===== src/rtl/message_seq_ctrl.sv =====
// Chip/bit address sequencer for message_gen: PPS-started frames of
// MESSAGE_LEN bits, each bit spanning PCODE_REPEATS p-code periods.
module message_seq_ctrl #(
  parameter int unsigned PCODE_LEN     = 40920,
  parameter int unsigned PCODE_REPEATS = 10,
  parameter int unsigned MESSAGE_LEN   = 120
) (
  input  logic                           clk,
  input  logic                           rst,
  input  logic                           arm,
  input  logic                           abort,
  input  logic                           continuous,
  input  logic                           resync_en,
  input  logic                           pps,
  input  logic                           dac_valid,
  output logic [$clog2(PCODE_LEN)-1:0]   pcode_addr,
  output logic [$clog2(MESSAGE_LEN)-1:0] msg_addr,
  output logic                           running,
  output logic                           frame_start,
  output logic                           frame_done,
  output logic                           tstamp_patch_req,
  output logic                           sync_err
);

  localparam int unsigned CHIP_W = $clog2(PCODE_LEN);
  localparam int unsigned BIT_W  = $clog2(MESSAGE_LEN);
  localparam int unsigned REP_W  = (PCODE_REPEATS > 1) ? $clog2(PCODE_REPEATS) : 1;

  localparam logic [CHIP_W-1:0] CHIP_MAX = CHIP_W'(PCODE_LEN - 1);
  localparam logic [REP_W-1:0]  REP_MAX  = REP_W'(PCODE_REPEATS - 1);
  localparam logic [BIT_W-1:0]  BIT_MAX  = BIT_W'(MESSAGE_LEN - 1);
  localparam logic [CHIP_W-1:0] CHIP_ONE = CHIP_W'(1);
  localparam logic [REP_W-1:0]  REP_ONE  = REP_W'(1);
  localparam logic [BIT_W-1:0]  BIT_ONE  = BIT_W'(1);

  typedef enum logic [1:0] {
    S_IDLE,
    S_ARMED,
    S_RUN
  } state_t;

  state_t             state, state_n;
  logic [CHIP_W-1:0]  chip_n;
  logic [REP_W-1:0]   rep, rep_n;
  logic [BIT_W-1:0]   bit_n;
  logic               frame_start_n;
  logic               frame_done_n;
  logic               sync_err_n;
  logic               at_zero;
  logic               last_chip;
  logic               last_rep;
  logic               last_bit;
  logic               frame_end;

  assign at_zero   = (pcode_addr == '0) && (rep == '0) && (msg_addr == '0);
  assign last_chip = (pcode_addr == CHIP_MAX);
  assign last_rep  = (rep == REP_MAX);
  assign last_bit  = (msg_addr == BIT_MAX);
  assign frame_end = dac_valid && last_chip && last_rep && last_bit;

  always_comb begin
    state_n       = state;
    chip_n        = pcode_addr;
    rep_n         = rep;
    bit_n         = msg_addr;
    frame_start_n = 1'b0;
    frame_done_n  = 1'b0;
    sync_err_n    = sync_err;

    if (abort) begin
      state_n = S_IDLE;
      chip_n  = '0;
      rep_n   = '0;
      bit_n   = '0;
    end else begin
      case (state)
        S_IDLE: begin
          chip_n = '0;
          rep_n  = '0;
          bit_n  = '0;
          if (arm) begin
            state_n    = S_ARMED;
            sync_err_n = 1'b0;
          end
        end

        S_ARMED: begin
          chip_n = '0;
          rep_n  = '0;
          bit_n  = '0;
          if (pps) begin
            state_n       = S_RUN;
            frame_start_n = 1'b1;
          end
        end

        S_RUN: begin
          // A PPS is aligned when the frame is at its first chip or wraps this beat.
          if (resync_en && pps && !at_zero && !frame_end) begin
            sync_err_n    = 1'b1;
            chip_n        = '0;
            rep_n         = '0;
            bit_n         = '0;
            frame_start_n = 1'b1;
          end else if (dac_valid) begin
            if (frame_end) begin
              frame_done_n = 1'b1;
              chip_n       = '0;
              rep_n        = '0;
              bit_n        = '0;
              if (continuous) begin
                frame_start_n = 1'b1;
              end else begin
                state_n = S_IDLE;
              end
            end else if (last_chip) begin
              chip_n = '0;
              if (last_rep) begin
                rep_n = '0;
                bit_n = msg_addr + BIT_ONE;
              end else begin
                rep_n = rep + REP_ONE;
              end
            end else begin
              chip_n = pcode_addr + CHIP_ONE;
            end
          end
        end

        default: begin
          state_n = S_IDLE;
          chip_n  = '0;
          rep_n   = '0;
          bit_n   = '0;
        end
      endcase
    end
  end

  always_ff @(posedge clk or negedge rst) begin
    if (!rst) begin
      state            <= S_IDLE;
      pcode_addr       <= '0;
      rep              <= '0;
      msg_addr         <= '0;
      running          <= 1'b0;
      frame_start      <= 1'b0;
      frame_done       <= 1'b0;
      tstamp_patch_req <= 1'b0;
      sync_err         <= 1'b0;
    end else begin
      state            <= state_n;
      pcode_addr       <= chip_n;
      rep              <= rep_n;
      msg_addr         <= bit_n;
      running          <= (state_n == S_RUN);
      frame_start      <= frame_start_n;
      frame_done       <= frame_done_n;
      tstamp_patch_req <= frame_start_n;
      sync_err         <= sync_err_n;
    end
  end

endmodule

===== config.mk =====
export PLATFORM = ihp-sg13g2
export DESIGN_NAME = message_seq_ctrl
export DESIGN_NICKNAME = d
export VERILOG_FILES = /design/src/rtl/message_seq_ctrl.sv
export SDC_FILE = /design/constraint.sdc
export NUM_CORES = 1
export LEC_CHECK = 0
export BUFFER_PORTS_ARGS = -buffer_cell sg13g2_buf_2
export CORE_MARGIN = 35
export CORE_UTILIZATION = 50
export DETAILED_ROUTE_END_ITERATION = 6
export PLACE_DENSITY_LB_ADDON = 0.1
export SLEW_MARGIN = 20
export SYNTH_ARGS = -nofsm -noshare
export SYNTH_HDL_FRONTEND = slang
export SYNTH_SLANG_ARGS = --single-unit

===== constraint.sdc =====
create_clock -name clk -period 1.5 [get_ports clk]
set_clock_uncertainty 0.05 [all_clocks]
set_input_delay 0.375 -clock clk [delete_from_list [all_inputs] [get_ports clk]]
set_output_delay 0.375 -clock clk [all_outputs]
set_load 0.01 [all_outputs]

# Yosys cells after proc, flatten, opt, wreduce, memory -nomap -nowiden
# Index checks and enable logic that the tools add are counted.
# Widths: inputs -> output; s select.
# word_totals
regBits	33
out_inout_bits	28
# op_classes
addsub	3
eq_ne	11
muxes	43
bitwise	1
n_reduce_logical	18
# ops
op	count
$mux 16	6
$mux 7	7
$mux 4	7
$add 16x1->16 const B	1
$eq 16x16->1 const B	1
$logic_not 16->1	1
$mux 2	7
$mux 1	13
$ne 5x5->1 const B	2
$logic_and 1x1->1	8
$add 7x1->7 const B	1
$eq 7x7->1 const B	1
$logic_not 7->1	1
$pmux 2 s3	1
$add 4x1->4 const B	1
$eq 2x2->1 const B	2
$eq 4x4->1 const B	1
$logic_not 4->1	1
$ne 2x2->1 const B	2
$ne 4x4->1 const B	1
$pmux 1 s2	2
$reduce_and 4->1	1
$reduce_and 3->1	1
$eq 2x1->1 const B	1
5 further kinds	6

# Depth between registers and ports, before layout
# Gate-level depths: netlist of the first run.
# depth
ltp_word	10
depth_mapped	8
depth_no_buf	6

# Worst setup path after synthesis of the first run
# OpenSTA, ideal clock, no wires.
# synth_timing
path_kind	input to register
startpoint	input dac_valid
endpoint	register msg_addr[0]
setup_time_ns	0.132
arrival_time_ns	1.283
slack_ns	0.034
stages	8
n_path_buf	2
cell_sequence	and4_1 -> buf_1 -> nand4_1 -> nor3_2 -> o21ai_1 -> buf_4 -> nand3b_1 -> o21ai_1
# synth_between
elab_chain_cells	8
word_cells_on_any_way	14
classes_between	eq/ne (3); mux (5); reduce/logical (6)
# synth_rtl
element	line	rtl
from (decl)	15	input logic dac_valid,
$logic_and 1x1->1 (3 in series)	59	assign frame_end = dac_valid && last_chip && last_rep && last_bit;
$mux 7 or $logic_not 1->1 (tied branches)	106, 99	
$mux 7 or $logic_and 1x1->1 (tied branches)	105, 99	
$mux 7	99	if (resync_en && pps && !at_zero && !frame_end) begin
$mux 7	76	case (state)
$mux 7	70	if (abort) begin
to (signal assigned)	155	msg_addr <= bit_n;
to (decl)	17	output logic [$clog2(MESSAGE_LEN)-1:0] msg_addr,
# Several ways; a longest one is shown, not always the timed one. The select of a mux whose other input is x is not followed.
# A chain may end at the register's enable or synchronous reset.

# Final worst setup path of the first run
# layout_timing
startpoint	register msg_addr[2]
endpoint	register msg_addr[1]
# layout_between
elab_chain_cells	8
word_cells_on_any_way	17
classes_between	eq/ne (4); mux (5); reduce/logical (8)
# layout_rtl
element
branches (longest 8 deep; another with $eq 7x7->1)
# Several ways; the timed one is not identified. The select of a mux whose other input is x is not followed.

==> results of run 1 <==
==> layer usage <==
metal | GRT usage [%] | wire length [um] | vias to the layer above
Metal1 | - | - | 890
Metal2 | 11.7 | 4080 | 798
Metal3 | 7.10 | 3090 | 62
Metal4 | 0.0400 | 280 | 3
Metal5 | 0 | 33 | -
==> cell usage after synthesis <==
library cell and n:
dfrbpq_1 32, nor2_1 25, nand2_1 14, o21ai_1 14, a21oi_1 13, nand3_1 12
nand4_1 10, nor4_1 9, inv_1 8, xor2_1 8, and2_1 6, nor2_2 6
a22oi_1 5, buf_1 5, nor3_1 5, xnor2_1 5, nand3b_1 4, a21o_1 2
and3_1 2, and4_1 2, buf_4 2, nor2b_1 2, or4_1 2, buf_8 1
mux2_1 1, nand2b_1 1, nor2b_2 1, nor3_2 1, nor4_2 1, or2_1 1
or3_1 1
==> metrics by stage <==
step	hold slack [ns]	TNS [ns]	setup WS (ns)	instances	power (mW)
3_3_place_gp	0.245	0	0.0186	264	1.23
5_1_grt	0.295	-0.00130	-0.00130	276	1.68
4_1_cts	0.265	0	0.0164	273	1.64
3_5_place_dp	0.254	-0.0820	-0.0303	264	1.23
2_1_floorplan	0.246	0	0.0343	201	1.20
6_report	0.262	0	0.0898	276	1.63
==> power breakdown <==
group / total [mW] / internal (mW) / switching, mW
Clock: 0.411 / 0.219 / 0.192
Combinational: 0.0593 / 0.0213 / 0.0380
Sequential: 1.16 / 1.16 / 0.00356
Total: 1.63 / 1.40 / 0.233
==> worst max-delay path, cell delays in order, from the launching register on <==
cell and delay (ns):
dfrbpq_2 0.22, and3_2 0.19, nand4_1 0.22, nor3_2 0.16
o21ai_1 0.10, buf_2 0.12, nor4_1 0.14, a21o_1 0.10
==> worst paths after layout <==
path                                    endpoint  slack, ns  cells after the start
max in group asynchronous       tstamp_patch_req       0.76                      2
worst max register to register       msg_addr[1]       0.09                      7
worst min-delay path                    sync_err       0.26                      2
worst max-delay path                 msg_addr[1]       0.09                      7
worst min register to register          sync_err       0.26                      2
min in group asynchronous          pcode_addr[6]       0.35                      1
==> placed cells by master (no fill, tap or decap) <==
cell,netlist,layout
buf_2,0,38
buf_1,5,34
nor2_1,25,24
dfrbpq_1,32,24
nand2_1,14,14
o21ai_1,14,14
nand3_1,12,12
a21oi_1,13,12
buf_4,2,11
nand4_1,10,10
inv_1,8,8
xor2_1,8,8
dfrbpq_2,0,8
nor2_2,6,7
and2_1,6,6
nor4_2,1,5
nor4_1,9,5
a22oi_1,5,5
xnor2_1,5,5
nand3b_1,4,4
nor3_1,5,4
nor2b_1,2,2
or4_1,2,2
and4_1,2,2
nor3_2,1,2
a21o_1,2,2
mux2_1,1,1
and3_2,0,1
or3_1,1,1
or2_1,1,1
a21oi_2,0,1
and3_1,2,1
nand2b_1,1,1
nor2b_2,1,1
==> cells by family (layout without fill, tap and decap cells) <==
family / count (synthesis) / in the layout / share of synthesized area, %
AOI/OAI and AO/OA: 34 / 34 / 10.1
xor gates and xnor gates: 13 / 13 / 5.84
buffers and inverters: 16 / 91 / 4.10
DFF: 32 / 32 / 48.5
muxes: 1 / 1 / 0.562
and+or+nand+nor: 105 / 105 / 30.9
==> timing repair <==
item / 4_1_cts / 5_1_grt
hold buffers: 0 / 0
endpoints found under the setup margin: 0 / 18
setup buffers: 0 / 3
gates resized for setup: 0 / 19
==> flip-flops by register name, summed over array words and instances, names as in the netlist <==
register,flops
running,1
pcode_addr,16
msg_addr,7
state,1
rep,4
tstamp_patch_req,1
frame_done,1
sync_err,1
==> cell type report <==
class,count,area [sq um],share of cell area [%]
multi-input combinational,153,1590,40.1
timing repair buffer,74,621,15.6
inverter,8,43.5,1.10
sequential,32,1580,39.9
clock buffer,9,131,3.29
==> results.md, run 1 <==
* Placed cell areas at 3730 sq um
* Share of cells above drive strength 1 at 26.8%
* Initial antenna violation count at 0
* Util after Layout at 65.4%
* Worst hold path class: register to register
* Total GRT Usage at 4.60%
* Ports at 36
* Fill cell count at 319
* CTS Buf Count at 9
* Via count at 1753
* CP Max Fanout at 6
* Crit Path Class: register to register
* Clock Latency Late Sink at 0.22 ns
* Max Transition Viols Final at 0
* RSZ-0062 raised after global routing: yes
* Status: completed
* Initial core utilization at a little over half
* Max clock buf depth at 2
* Final Cell Area at 3970 sq um
* Post-Route WL at 7480 um
* Hold Fails Final Rpt at 0
* Post-synthesis register bit count at 32
* # port buffers at 35
* CTS tree: done
* PwrDens at 412 nW/um^2
* Cell taking the most area after synthesis: dfrbpq_1
* Vias in the first global route at roughly 1800
* CP arrival at roughly 1.5 ns
* Nets at 286
* Die height at 150 um
* Die W at 150 um
* Syn_area_per_cell at 16.1 sq um
* Residual DRC at 0
* Worst-margin pin slew at 0.216 ns
* Lkg Pwr at 148 nW
* Synthesized instance count at approximately 200
* ANT cells at 0
* Synthesis Warnings at 1
* Cell Rows at 20
* Max rail drop VDD at about 3 mV
* WL/cell at 27.1 um
* Max-fanout violation count at 0
* Register area share after synthesis at 48.5%
* GP Congestion at between 0.4 and 0.5
* Placeable Area at between 6000 and 7000 sq um
* Distinct cells, synth at 31
* Clock Sinks at 32
* CP Launch Type: register
* Fmax at 709 MHz
* Worst R2R Start: msg_addr[2]
* Worst-path clk slew at 0.04 ns
* Hold Path Origin: sync_err
* Max_cap viols at 0
* Layout area overhead at 22.8%
* Global-route wire length before repair at between 10000 and 15000 um
* Die area at 22600 sq um
* Synth Net Count at 209
* Number of vias per cell at 6.35
* Largest net degree at the start of global routing at 9
* Final worst-path cycle share at 94.0%
* H-tree level count at 3
* Post-DP HPWL at between 5000 and 6000 um
* Synth top area share at 48.5%
* CTS root buffer: buf_4
* DR iter-0 viols at between 100 and 150
* Final setup vio count at 0
* Headroom to the max-slew limit at 91.4%
* Synthesized cell area at around 3200 sq um
* First-pass detailed-route iteration total at 4
* Min cycle time layout at 1.41 ns
* Synth top area cells: dfrbpq_1 49%, nor2_1 5.6%, o21ai_1 3.9%
* WP data required at 1.55 ns
* Crit path capture type: register
* Total grt overflow at 0
* Beginning of the critical path: msg_addr[2]
* Tap Count at 0
* Post-route ant nets at 0
No activity file was read; power rests on OpenSTA's default activity.
==> inputs of run 2 (changes only) <==
--- a/config.mk
+++ b/config.mk
@@ -9,7 +9,7 @@
 export CORE_MARGIN = 35
 export CORE_UTILIZATION = 50
 export DETAILED_ROUTE_END_ITERATION = 6
-export PLACE_DENSITY_LB_ADDON = 0.1
+export PLACE_DENSITY = 0.79
 export SLEW_MARGIN = 20
 export SYNTH_ARGS = -nofsm -noshare
 export SYNTH_HDL_FRONTEND = slang
==> run 2 against run 1 <==
Flip-flop and latch count stayed put. Total power is 0.44% lower. Clock power is 1% lower. Non-clock buffer count is 5 higher. Critical endpoint is now pcode_addr[8]. Largest cell class unchanged.
==> results.md, run 2 (synthesis results as in run 1) <==
* Number of vias per cell at 6.11 (-3.8%)
* Most frequent cells in the layout: 39 x buf_1, 38 x buf_2, 30 x dfrbpq_1
* DR iter-0 viols at 102 (-17%)
* Largest regs: pcode_addr x16, msg_addr x7, rep x4
* Max Transition Viols Final at 0 (unchanged)
* WP data required at 1.55 ns (about the same)
* # port buffers at 35 (unchanged)
* Crit path capture type: register
* Crit Path Class: register to register
* Tap Count at 0 (unchanged)
* WL/cell at 25.9 um (-4.4%)
* CP Launch Type: register
* Initial antenna violation count at 0 (unchanged)
* Final worst-path cycle share at 97.7% (+3.7 points)
* Lkg Pwr at 150 nW (+1.4%)
* Die height at 150 um (unchanged)
* Total GRT Usage at 4.37% (-0.23 points)
* GP Congestion at 0.500 (about the same)
* Util after Layout at 65.8% (+0.33 points)
* Clock Latency Late Sink at 0.22 ns (about the same)
* Largest register FFs at 16 (unchanged)
* Layout area overhead at 23.4%
* Min cycle time layout at 1.47 ns (+0.0548 ns)
* Max clock buf depth at 2 (unchanged)
* Max_cap viols at 0 (unchanged)
* Worst-margin pin slew at 0.259 ns (+0.0429 ns)
* CTS Buf Count at 9 (unchanged)
* Max-fanout violation count at 0 (unchanged)
* PwrDens at 408 nW/um^2 (-0.94%)
* Die area at 22600 sq um (unchanged)
* Largest net degree at the start of global routing at 9 (unchanged)
* Power, Total at 1.63 mW (-0.44%)
* Total negative setup slack at 0 ns (unchanged)
* Worst-path clk slew at 0.04 ns (about the same)
* Vias in the first global route at 1661 (-7.0%)
* Share of cells above drive strength 1 at 24.6% (-2.3 points)
* CP arrival at 1.52 ns (+0.06 ns)
* Placeable Area at 6060 sq um (unchanged)
* Ports at 36 (unchanged)
* Top reg by flops: pcode_addr
* Initial core utilization at 53.3% (unchanged)
* Via count at 1717 (-2.1%)
* Residual DRC at 0 (unchanged)
* ANT cells at 0 (unchanged)
* Nets at 291 (+1.7%)
* Die W at 150 um (unchanged)
* Hold_ws at 0.259 ns (-0.00255 ns)
* Max rail drop VDD at 3.02 mV (+3.5%)
* Most common cell after layout, fill and taps aside: buf_1
* Total grt overflow at 0 (unchanged)
* Post-route ant nets at 0 (unchanged)
* Fmax at 683 MHz (-3.7%)
* RSZ-0062 raised after global routing: yes
* Worst hold path class: register to register
* Final setup vio count at 0 (unchanged)
* CTS root buffer: buf_4
* Status: completed
* Fill cell count at 303 (-5.0%)
* Post-Route WL at 7280 um (-2.7%)
* Global-route wire length before repair at 10900 um (-5.6%)
* H-tree level count at 3 (unchanged)
* Post-DP HPWL at 5860 um (-1.2%)
* First-pass detailed-route iteration total at 5 (+1)
* CTS tree: done
* Hold Fails Final Rpt at 0 (unchanged)
* Clock Sinks at 32 (unchanged)
* Cell Rows at 20 (unchanged)
* Headroom to the max-slew limit at 89.7% (-1.7 points)
* CP Max Fanout at 3 (-3)
## run 2: changes by cell type in the layout (fill, tap and decap cells not counted), sizes merged
cell and delta:
buf +5
## run 2: critical path: stages (launching register included)
cell	delay [ns]
dfrbpq_1	0.19
or4_1	0.25
or4_1	0.24
buf_1	0.10
buf_1	0.07
o21ai_1	0.12
nand3_1	0.17
a22oi_1	0.12
nor2_1	0.04
## run 2: per-stage QoR
step | std cells | cell area (sq um) | worst slack (ns)
2_1_floorplan | 201 | 3230 | 0.0343
3_3_place_gp | 266 | 3740 | 0.0270
3_5_place_dp | 266 | 3740 | -0.0471
4_1_cts | 275 | 3880 | 0.0188
5_1_grt | 281 | 3990 | -0.0171
6_report | 281 | 3990 | 0.0350
## run 2: where the power goes
part / internal (mW) / switching, mW / total [mW]
Sequential: 1.16 / 0.00352 / 1.16
Combinational: 0.0212 / 0.0367 / 0.0580
Clock: 0.219 / 0.187 / 0.405
Total: 1.40 / 0.227 / 1.63
## run 2: path summary, 6_finish.rpt
kind	start	to	slack [ns]	cells after the start
max	pcode_addr[14]	pcode_addr[8]	0.03	8
min	sync_err	sync_err	0.26	2
max reg2reg	pcode_addr[14]	pcode_addr[8]	0.03	8
min reg2reg	sync_err	sync_err	0.26	2
max in group asynchronous	rst	pcode_addr[11]	0.74	2
min in group asynchronous	rst	msg_addr[4]	0.35	1
## run 2: final cells by class
class | instances | area, sq um | share of cell area [%]
Multi-Input combinational cell | 153 | 1580 | 39.7
Sequential cell | 32 | 1570 | 39.4
Timing Repair Buffer | 79 | 657 | 16.5
Clock buffer | 9 | 131 | 3.28
Inverter | 8 | 43.5 | 1.09
## run 2: layer usage
metal   wire length [um]  global-route usage [%]
Metal5                 0                       0
Metal4               178                       0
Metal3              3070                    6.68
Metal2              4030                    11.3
## run 2: repair_timing
action	in CTS	in global routing
setup endpoints to repair	1	25
pin swaps	1	7
setup buffers	0	6
resized for setup	0	12
cloned	0	0
hold buffers	0	0
==> inputs of run 3 (changes only) <==
--- a/config.mk
+++ b/config.mk
@@ -6,6 +6,7 @@
 export NUM_CORES = 1
 export LEC_CHECK = 0
 export BUFFER_PORTS_ARGS = -buffer_cell sg13g2_buf_2
+export CORE_ASPECT_RATIO = 1.2
 export CORE_MARGIN = 35
 export CORE_UTILIZATION = 50
 export DETAILED_ROUTE_END_ITERATION = 6
==> run 3 against run 2 <==
Flip-flop and latch count stayed put. Combinational power hardly changed. Clock-buffer cell count stayed put. Via count is 0.70% higher. Clock power hardly changed. Register-to-register slack hardly changed. First-iteration DRC count is 18% higher. Die area is 0.20% higher. Global-route usage is 0.16 points higher. Setup slack better by 0.0057 ns. Highest routed layer unchanged. Largest power group unchanged. Utilization is 0.22 points higher.
==> results.md, run 3 (synthesis results as in run 1) <==
* Status: completed
* Nets at 290 (-0.34%)
* CP arrival at 1.51 ns (about the same)
* Worst-path clk slew at 0.04 ns (about the same)
* Die W at 143 um (-4.7%)
* Worst hold path class: register to register
* Cell Rows at 22 (+10%)
* Hold Path Origin: sync_err
* Largest net degree at the start of global routing at 9 (unchanged)
* Hold Fails Final Rpt at 0 (unchanged)
* Slowest-stage cell, CP: nor4_2
* Layout area overhead at 24.0%
* Ports at 36 (unchanged)
* Wire length on Metal2 at 4020 um (-0.25%)
* Total grt overflow at 0 (unchanged)
* Die height at 158 um (+5.1%)
* CTS root buffer: buf_4
* CP Max Fanout at 4 (+1)
* Residual DRC at 0 (unchanged)
* Die area at 22700 sq um (+0.20%)
* Share of cells above drive strength 1 at 25.7% (+1.2 points)
* WL/cell at 26.4 um (+2.0%)
* Max-fanout violation count at 0 (unchanged)
* Reg-to-Reg End: msg_addr[5]
* Metal4 WL at 279 um (+57%)
* Power, Total at 1.63 mW (about the same)
* Via count at 1729 (+0.70%)
* Flop2flop setup slack at 0.04 ns (about the same)
* Post-route ant nets at 0 (unchanged)
* Final Cell Area at 4000 sq um (+0.46%)
* CP Launch Type: register
* Clock Latency Late Sink at 0.22 ns (about the same)
* Fmax at 685 MHz (+0.39%)
* Top reg by flops: pcode_addr
* Largest regs: pcode_addr x16, msg_addr x7, rep x4
* Worst-margin pin slew at 0.277 ns (+0.0180 ns)
* Largest register FFs at 16 (unchanged)
* WP data required at 1.55 ns (about the same)
* RSZ-0062 raised after global routing: yes
* H-tree level count at 3 (unchanged)
* Final worst-path cycle share at 97.3% (-0.38 points)
* Max_cap viols at 0 (unchanged)
* Max rail drop VDD at 7.23 mV (+140%)
* DR iter-0 viols at 120 (+18%)
* Most frequent cells in the layout: 39 x buf_1, 38 x buf_2, 27 x dfrbpq_1
* Crit path capture type: register
* Crit-path leading delay family: simple AND/OR/NAND/NOR gates
* Global-route wire length before repair at 11100 um (+2.6%)
* Crit Path Class: register to register
* Crit-path max cell delay at 0.22 ns (-0.03 ns)
* Metal3 wire len at 3100 um (+0.85%)
* Min cycle time layout at 1.46 ns (-0.00566 ns)
* Hold depth at 2 (unchanged)
* Placed cell areas at 3740 sq um (-0.24%)
* Hold-fix buffers, CTS at 0 (unchanged)
* Hold path endpoint: sync_err
* First-pass detailed-route iteration total at 4 (-1)
* Max clock buf depth at 2 (unchanged)
* Placeable Area at 6070 sq um (+0.12%)
* Reg2Reg Depth at 9 (+1)
* Lkg Pwr at 147 nW (-2.4%)
* Number of vias per cell at 6.18 (+1.1%)
* Critical Path Most Common Cell: buf_1
* Final setup vio count at 0 (unchanged)
* Total GRT Usage at 4.53% (+0.16 points)
* PwrDens at 406 nW/um^2 (-0.43%)
* Initial antenna violation count at 0 (unchanged)
* CTS tree: done
* Post-Route WL at 7400 um (+1.6%)
* GP Congestion at 0.509 (+1.8%)
* Tap Count at 0 (unchanged)
* Worst Path Buf+Inv at 3 (+1)
* # port buffers at 35 (unchanged)
* Clock Sinks at 32 (unchanged)
* Max Transition Viols Final at 0 (unchanged)
* Vias in the first global route at 1684 (+1.4%)
* Most common cell after layout, fill and taps aside: buf_1
* ANT cells at 0 (unchanged)
* Post-DP HPWL at 5820 um (-0.73%)
* Crit-path cells: nand4_1 > buf_1 > buf_1 > nor4_2 > a21oi_2 > buf_2 > a21oi_1 > xnor2_1 > nor2_1
* Initial core utilization at 53.2% (-0.064 points)
* CTS Buf Count at 9 (unchanged)
* Worst R2R Start: pcode_addr[12]
* Headroom to the max-slew limit at 88.9% (-0.72 points)
==> run 3: cell types whose count changed in the layout (fill, tap and decap cells not counted), sizes merged <==
cell and delta:
buf -1
==> run 3: metrics by stage <==
step	hold WS, ns	TNS (ns)	std cells	util [%]	worst slack (ns)
final	0.258	0	280	66.0	0.0407
after global routing	0.286	-0.160	280	66.0	-0.0519
after CTS	0.261	0	276	63.9	0.00693
after detailed placement	0.250	-0.209	266	61.6	-0.0638
after global placement	0.244	0	266	61.6	0.0278
after floorplan	0.246	0	201	-	0.0343
==> run 3: how the worst max path moves through the flow <==
stage                        endpoint  cells past startpoint  slack [ns]           start
after detailed placement  msg_addr[1]                      8       -0.06       dac_valid
after global placement         rep[0]                      8        0.03       dac_valid
after global routing      msg_addr[5]                      9       -0.05  pcode_addr[12]
after floorplan           msg_addr[0]                      8        0.03       dac_valid
after CTS                 msg_addr[1]                      7       0.007   pcode_addr[9]
final                     msg_addr[5]                      9        0.04  pcode_addr[12]
==> run 3: worst reg2reg max path, stage delays in order, from the launching register on <==
cell and delay [ns]:
dfrbpq_2 0.21, nand4_1 0.17, buf_1 0.11, buf_1 0.08, nor4_2 0.22, a21oi_2 0.14, buf_2 0.12, a21oi_1 0.10
xnor2_1 0.10, nor2_1 0.04
==> run 3: routing by layer <==
metal | GRT usage, % | share of wire [%] | vias up
Metal1 | - | - | 899
Metal2 | 11.9 | 54 | 778
Metal3 | 6.77 | 42 | 52
Metal4 | 0 | 3.8 | 0
Metal5 | 0 | 0 | -
==> run 3: final cells by class <==
type	instances	area, sq um
Fill cell	318	2060
Multi-Input combinational cell	153	1610
Sequential cell	32	1580
Timing Repair Buffer	78	642
Clock buffer	9	131
Inverter	8	43.5
==> run 3: report_power, final <==
group	total, mW	switching, mW	internal, mW
clock network	0.405	0.186	0.219
logic	0.0580	0.0373	0.0206
registers	1.16	0.00386	1.16
==> run 3: timing repair <==
action                     CTS  global route
setup buffers                1             4
setup endpoints to repair    4            22
resized for setup            1            18
pin swaps                    2             7
